[config.mk]
export PLATFORM = ihp-sg13g2
export DESIGN_NAME = tube_readout_ctrl
export DESIGN_NICKNAME = d
export VERILOG_FILES = /design/src/rtl/tube_ctrl_pkg.sv /design/src/rtl/tube_snap_buf.sv /design/src/rtl/tube_readout_ctrl.sv
export SDC_FILE = /design/constraint.sdc
export NUM_CORES = 1
export LEC_CHECK = 0
export BUFFER_PORTS_ARGS = -buffer_cell sg13g2_buf_2
export CAP_MARGIN = 25
export CORE_MARGIN = 25
export CORE_UTILIZATION = 54
export CTS_BUF_LIST = sg13g2_buf_2
export DETAILED_ROUTE_END_ITERATION = 10
export PLACE_DENSITY = 0.78
export SLEW_MARGIN = 25
export SYNTH_ARGS = -nofsm -noshare
export SYNTH_HDL_FRONTEND = slang
export SYNTH_HIERARCHICAL = 1
export SYNTH_SLANG_ARGS = --single-unit
[constraint.sdc]
create_clock -name clk -period 7.7 [get_ports clk]
set_input_delay 1.155 -clock clk [delete_from_list [all_inputs] [get_ports clk]]
set_output_delay 1.155 -clock clk [all_outputs]
set_load 0.05 [all_outputs]
[src/rtl/tube_ctrl_pkg.sv]
// Shared constants for the tube readout controller: FSM state codes, header tag and word width.
package tube_ctrl_pkg;

  typedef logic [2:0] state_t;

  localparam state_t S_IDLE   = 3'd0;
  localparam state_t S_CLEAR  = 3'd1;
  localparam state_t S_WINDOW = 3'd2;
  localparam state_t S_SNAP   = 3'd3;
  localparam state_t S_HEADER = 3'd4;
  localparam state_t S_READ   = 3'd5;

  localparam logic [7:0]  HEADER_TAG = 8'hA5;
  localparam int unsigned WORD_W     = 16;
  localparam int unsigned IDX_W      = 8;

endpackage

[src/rtl/tube_snap_buf.sv]
// Snapshot registers for all tube counters: capture strobe, indexed read port and per-channel keep mask.
// With TUBE_CTRL_ZERO_SUPPRESS_EN defined, keep_c flags only channels that saw a hit (count < WINDOW).
module tube_snap_buf
  import tube_ctrl_pkg::*;
#(
  parameter int unsigned NUM_TUBES = 16,
`ifdef TUBE_CTRL_ZERO_SUPPRESS_EN
  parameter int unsigned WINDOW    = 200,
`endif
  parameter int unsigned CNT_W     = 8
) (
  input  logic                       clk,
  input  logic                       clr,
  input  logic                       cap,
  input  logic [NUM_TUBES*CNT_W-1:0] tube_data,
  input  logic [IDX_W-1:0]           rd_idx,
  output logic [CNT_W-1:0]           rd_data_c,
  output logic [NUM_TUBES-1:0]       keep_c
);

  logic [CNT_W-1:0] snap_q [NUM_TUBES];
  logic [CNT_W-1:0] snap_d [NUM_TUBES];

  always_comb begin
    for (int i = 0; i < int'(NUM_TUBES); i++) begin
      snap_d[i] = cap ? tube_data[i*CNT_W +: CNT_W] : snap_q[i];
    end
  end

  always_ff @(posedge clk or posedge clr) begin
    if (clr) begin
      for (int i = 0; i < int'(NUM_TUBES); i++) snap_q[i] <= '0;
    end else begin
      snap_q <= snap_d;
    end
  end

  always_comb begin
    rd_data_c = '0;
    for (int i = 0; i < int'(NUM_TUBES); i++) begin
      if (rd_idx == IDX_W'(i)) rd_data_c = snap_q[i];
    end
  end

  // Keep mask looks at snap_d so the header can decide out_last in the capture cycle itself.
`ifdef TUBE_CTRL_ZERO_SUPPRESS_EN
  always_comb begin
    for (int i = 0; i < int'(NUM_TUBES); i++) begin
      keep_c[i] = 32'(snap_d[i]) < WINDOW;
    end
  end
`else
  assign keep_c = '1;
`endif

endmodule

[src/rtl/tube_readout_ctrl.sv]
// Tube readout sequencer: clear, gate window, snapshot, then stream header plus one word per channel.
// Optional macro TUBE_CTRL_ZERO_SUPPRESS_EN skips channels without a hit during readout.
module tube_readout_ctrl
  import tube_ctrl_pkg::*;
#(
  parameter int unsigned NUM_TUBES  = 16,
  parameter int unsigned CNT_W      = 8,
  parameter int unsigned CLR_CYCLES = 2,
  parameter int unsigned WINDOW     = 200
) (
  input  logic                       clk,
  input  logic                       clr,
  input  logic                       trigger,
  input  logic [NUM_TUBES*CNT_W-1:0] tube_data,
  output logic                       tube_clr,
  output logic                       gate_en,
  output logic                       out_valid,
  input  logic                       out_ready,
  output logic [WORD_W-1:0]          out_data,
  output logic                       out_last,
  output logic                       busy,
  output logic [7:0]                 drop_cnt
);

  state_t            state_q, state_d;
  logic [7:0]        cnt_q, cnt_d;
  logic [IDX_W-1:0]  idx_q, idx_d;
  logic [7:0]        event_q, event_d;
  logic [7:0]        drop_q, drop_d;
  logic              tube_clr_q, tube_clr_d;
  logic              gate_en_q, gate_en_d;
  logic              busy_q, busy_d;
  logic              out_valid_q, out_valid_d;
  logic              out_last_q, out_last_d;
  logic [WORD_W-1:0] out_data_q, out_data_d;

  logic                 cap_c;
  logic                 xfer_c;
  logic [NUM_TUBES-1:0] keep_c;
  logic [CNT_W-1:0]     rd_data_c;
  logic [IDX_W-1:0]     nxt_idx_c;
  logic                 nxt_found_c;
  logic                 nxt_more_c;

  tube_snap_buf #(
    .NUM_TUBES(NUM_TUBES),
`ifdef TUBE_CTRL_ZERO_SUPPRESS_EN
    .WINDOW   (WINDOW),
`endif
    .CNT_W    (CNT_W)
  ) u_snap (
    .clk      (clk),
    .clr      (clr),
    .cap      (cap_c),
    .tube_data(tube_data),
    .rd_idx   (nxt_idx_c),
    .rd_data_c(rd_data_c),
    .keep_c   (keep_c)
  );

  // Lowest kept channel after the current one (from 0 in HEADER), and whether any kept one follows it.
  always_comb begin
    nxt_found_c = 1'b0;
    nxt_more_c  = 1'b0;
    nxt_idx_c   = '0;
    for (int i = int'(NUM_TUBES) - 1; i >= 0; i--) begin
      if (keep_c[i] && (state_q == S_HEADER || i > int'(idx_q))) begin
        nxt_more_c  = nxt_more_c | nxt_found_c;
        nxt_found_c = 1'b1;
        nxt_idx_c   = IDX_W'(i);
      end
    end
  end

  always_comb begin
    state_d     = state_q;
    cnt_d       = cnt_q;
    idx_d       = idx_q;
    event_d     = event_q;
    drop_d      = drop_q;
    out_valid_d = out_valid_q;
    out_last_d  = out_last_q;
    out_data_d  = out_data_q;
    cap_c       = 1'b0;
    xfer_c      = out_valid_q && out_ready;

    if (trigger && state_q != S_IDLE && drop_q != 8'hFF) drop_d = drop_q + 8'd1;

    case (state_q)
      S_IDLE: begin
        if (trigger) begin
          state_d = S_CLEAR;
          cnt_d   = '0;
          event_d = event_q + 8'd1;
        end
      end
      S_CLEAR: begin
        if (cnt_q == 8'(CLR_CYCLES - 1)) begin
          state_d = S_WINDOW;
          cnt_d   = '0;
        end else begin
          cnt_d = cnt_q + 8'd1;
        end
      end
      S_WINDOW: begin
        if (cnt_q == 8'(WINDOW - 1)) begin
          state_d = S_SNAP;
          cnt_d   = '0;
        end else begin
          cnt_d = cnt_q + 8'd1;
        end
      end
      S_SNAP: begin
        cap_c       = 1'b1;
        state_d     = S_HEADER;
        out_valid_d = 1'b1;
        out_data_d  = {HEADER_TAG, event_q};
        out_last_d  = ~|keep_c;
      end
      S_HEADER, S_READ: begin
        if (xfer_c) begin
          if (out_last_q || !nxt_found_c) begin
            state_d     = S_IDLE;
            idx_d       = '0;
            out_valid_d = 1'b0;
            out_last_d  = 1'b0;
            out_data_d  = '0;
          end else begin
            state_d    = S_READ;
            idx_d      = nxt_idx_c;
            out_data_d = {nxt_idx_c, 8'(rd_data_c)};
            out_last_d = ~nxt_more_c;
          end
        end
      end
      default: state_d = S_IDLE;
    endcase

    tube_clr_d = (state_d == S_IDLE) || (state_d == S_CLEAR);
    gate_en_d  = (state_d == S_WINDOW);
    busy_d     = (state_d != S_IDLE);
  end

  always_ff @(posedge clk or posedge clr) begin
    if (clr) begin
      state_q     <= S_IDLE;
      cnt_q       <= '0;
      idx_q       <= '0;
      event_q     <= '0;
      drop_q      <= '0;
      tube_clr_q  <= 1'b1;
      gate_en_q   <= 1'b0;
      busy_q      <= 1'b0;
      out_valid_q <= 1'b0;
      out_last_q  <= 1'b0;
      out_data_q  <= '0;
    end else begin
      state_q     <= state_d;
      cnt_q       <= cnt_d;
      idx_q       <= idx_d;
      event_q     <= event_d;
      drop_q      <= drop_d;
      tube_clr_q  <= tube_clr_d;
      gate_en_q   <= gate_en_d;
      busy_q      <= busy_d;
      out_valid_q <= out_valid_d;
      out_last_q  <= out_last_d;
      out_data_q  <= out_data_d;
    end
  end

  assign tube_clr  = tube_clr_q;
  assign gate_en   = gate_en_q;
  assign busy      = busy_q;
  assign out_valid = out_valid_q;
  assign out_last  = out_last_q;
  assign out_data  = out_data_q;
  assign drop_cnt  = drop_q;

endmodule

==> flow_metrics.env <==
export IMPL_status="finished, violations left"
export IMPL_failed_checks="fanout limit"
export IMPL_layout_filler_cells=1583
export IMPL_worst_slew_margin_rel=0.8005
export IMPL_finalInstanceArea_um2=19130
export IMPL_number_of_antenna_violations_at_the_first_check_in_global_routing=0
export IMPL_cts_repair_resize_count=0
export IMPL_pwr_density_cell_nw_per_um2=192.4
export IMPL_yosysMostFrequentCell="sg13g2_dfrbpq_1"
export IMPL_cts_num_sinks=177
export IMPL_clock_tree_from_tritoncts="done"
export IMPL_diodes=0
export IMPL_wire_per_inst_um=31.78
export IMPL_post_route_min_period_ps=3270
export IMPL_overall_power_consumption_uw=3679
export IMPL_drt_metal2_wl_um=18150
export IMPL_setup_violations=0
export IMPL_fin_worst_hold_slack_ps=300.1
export IMPL_total_leakage_power_uw=0.8424
export IMPL_maxClockFrequency_ghz=0.3058
export IMPL_arrival_ps=3600
export IMPL_synth_lib_cells_used_distinct=42
export IMPL_clock_latency_at_the_later_pin_of_the_worst_skew_pair_ps=460
export IMPL_grt_start_max_net_pins=17
export IMPL_dieWidth_um=228.5
export IMPL_timing_setup_tns_ps=0
export IMPL_cts_root_buf="sg13g2_buf_2"
export IMPL_synth_top_cells_by_area="sg13g2_dfrbpq_1 50%, sg13g2_mux2_1 16%, sg13g2_o21ai_1 3.3%, sg13g2_a22oi_1 2.5%, sg13g2_nand3_1 2.2%"
export IMPL_detail_route_antenna_nets=0
export IMPL_fin_nets=1287
export IMPL_cts_setup_buffers=0
export IMPL_grt_overflow=0
export IMPL_route_metal3_wl_um=17150
export IMPL_detail_route_drc_violations=0
export IMPL_grt_pass1_wl_um=55340
export IMPL_placeableCoreArea_um2=30960
export IMPL_crit_fanout=8
export IMPL_floorplan_tapcells=0
export IMPL_postPlaceCellArea_um2=18600
export IMPL_cts_hold_fix_buffers=0
export IMPL_synthesis_area_per_instance_um2=19.00
export IMPL_ir_drop_mv=2.806
export IMPL_detail_route_first_pass_iterations=5
export IMPL_cp_end_kind="flop"
export IMPL_ioPinCount=161
export IMPL_synth_seq_area_share=0.5038
export IMPL_finalMaxSlewViolations=0
export IMPL_layout_drive_gt1_share=0.1935
export IMPL_register_bit_total_from_synthesis=177
export IMPL_drv_fanout=1
export IMPL_floorplan_rows=46
export IMPL_first_global_vias=7835
export IMPL_cts_htree_levels=5
export IMPL_layout_worst_path_cycle_share=0.4247
export IMPL_floorplan_die_area_um2=52230
export IMPL_gpl_final_weighted_congestion=0.5797
export IMPL_cap_viol_max_count=0
export IMPL_syn_area_um2=17210
export IMPL_initial_utilization=0.5559
export IMPL_global_route_usage_total=0.09381
export IMPL_timing_hold_worst_class="reg2reg"
export IMPL_metal4RoutedLength_um=1796
export IMPL_cts_root_to_sink_buffers=3
export IMPL_io_buffer_count=158
export IMPL_timing_setup_critical_path_class="reg2reg"
export IMPL_via_count=7703
export IMPL_areaGrowthSynthToFinish_pct=11.11
export IMPL_fin_worst_skew_ps=23.63
export IMPL_die_height_um=228.5
export IMPL_tightest_slew_ps=500.1
export IMPL_synth_common_cells="177 x sg13g2_dfrbpq_1, 148 x sg13g2_mux2_1, 63 x sg13g2_o21ai_1, 44 x sg13g2_nor2_1, 43 x sg13g2_nand2_1"
export IMPL_synthDominantCellAreaShare=0.5038
export IMPL_path_clk_slew_ps=70
export IMPL_dp_final_hpwl_um=30370
export IMPL_rsz0062_at_grt="false"
export IMPL_drt_wl_total_um=37120
export IMPL_most_instantiated_flip_flop_cell_in_the_synthesis_netlist="sg13g2_dfrbpq_1"
export IMPL_timing_critical_path_from_type="flop"
export IMPL_netlist_instances=906
export IMPL_timing_final_hold_violations=0
export IMPL_critPathRequiredTime_ps=8030
export IMPL_dr_first_iter_drc_count=604
export IMPL_cts_inserted_buffers=49
export IMPL_dr_max_layer_used="Metal5"
export IMPL_post_drt_via_cell_ratio=6.595
export IMPL_ys_warn_count=4
export IMPL_synth_top_cell_by_area="sg13g2_dfrbpq_1"
## layer usage
| metal | up-vias | track usage |
|---|---|---|
| Metal3 | 283 | 0.1544 |
| Metal2 | 3550 | 0.2252 |
| Metal5 | - | 0 |
| Metal4 | 9 | 0.003212 |
| Metal1 | 3861 | - |
## cell type report
cell class,count,area [um2],share of cell area
Sequential cell,177,8671,0.4534
Multi-Input combinational cell,631,7537,0.3941
Timing Repair Buffer,245,2065,0.1080
Clock buffer,49,444.5,0.02324
Tie cell,26,188.7,0.009866
Inverter,25,137.9,0.007210
Clock inverter,15,81.65,0.004269
## critical path, cell delays in order, from the launching register on
cell and delay, ps:
sg13g2_dfrbpq_1 250, sg13g2_nor2b_2 200, sg13g2_buf_1 160, sg13g2_buf_1 170, sg13g2_a21oi_2 140, sg13g2_nor3_1 310
sg13g2_nor2_1 90, sg13g2_a21oi_1 410, sg13g2_buf_1 260, sg13g2_buf_1 260, sg13g2_nor2b_2 220, sg13g2_a22oi_1 110
sg13g2_o21ai_1 110, sg13g2_o21ai_1 80, sg13g2_a21oi_1 130, sg13g2_and2_1 110, sg13g2_a22oi_1 50, sg13g2_a21oi_1 80
## final timing paths
check / from / end / slack (ps) / cells past startpoint
max: state_q[2] / out_data[7] / 4430 / 17
min: event_q[7] / event_q[7] / 300 / 1
max reg2reg: state_q[2] / out_data[7] / 4430 / 17
min reg2reg: event_q[7] / event_q[7] / 300 / 1
max in group asynchronous: clr / u_snap/snap_q[20] / 5600 / 7
min in group asynchronous: clr / u_snap/snap_q[118] / 1050 / 2
## layout by cell type, fill, tap and decap left out, types with 11 or more instances in the layout
master           count
sg13g2_nor3_1       15
sg13g2_buf_2       207
sg13g2_o21ai_1      63
sg13g2_a21oi_1      41
sg13g2_nor2b_1      19
sg13g2_a21o_1       19
sg13g2_dfrbpq_1    177
sg13g2_nand3_1      42
sg13g2_mux2_1      148
sg13g2_inv_1        39
sg13g2_tiehi        16
sg13g2_xnor2_1      11
sg13g2_and2_1       33
sg13g2_a22oi_1      40
sg13g2_nand2b_1     16
sg13g2_buf_1        87
sg13g2_nor2_1       44
sg13g2_a221oi_1     19
sg13g2_nand4_1      11
sg13g2_nand2_1      43
## report_power, final
part	switching, uW	total (uW)	internal (uW)
clock	212	344	132
sequential	202	2020	1820
combinational	712	1310	599
## state kept, by name, summed over array words and instances, names as in the netlist
name and cells:
busy 1, drop_cnt 8, u_snap/snap_q 128, cnt_q 8, out_last 1, gate_en 1, out_valid 1, tube_clr 1
state_q 3, event_q 8, idx_q 4, out_data 13
## metrics by stage
step,std cells,worst slack (ps),utilization
floorplan,930,4148,-
global placement,1104,4631,0.6007
detailed placement,1104,4557,0.6007
CTS,1168,4514,0.6177
global route,1168,4177,0.6177
finish,1168,4430,0.6177
## logic make-up after synthesis
group | count (synthesis) | synth area share
mux | 151 | 0.1627
compound gates | 184 | 0.1118
flops | 177 | 0.5038
simple gates | 283 | 0.1524
other cells | 2 | 0.0008433
buf+inv | 96 | 0.05756
xor+xnor | 13 | 0.01096
No activity file was read; power rests on OpenSTA's default activity.
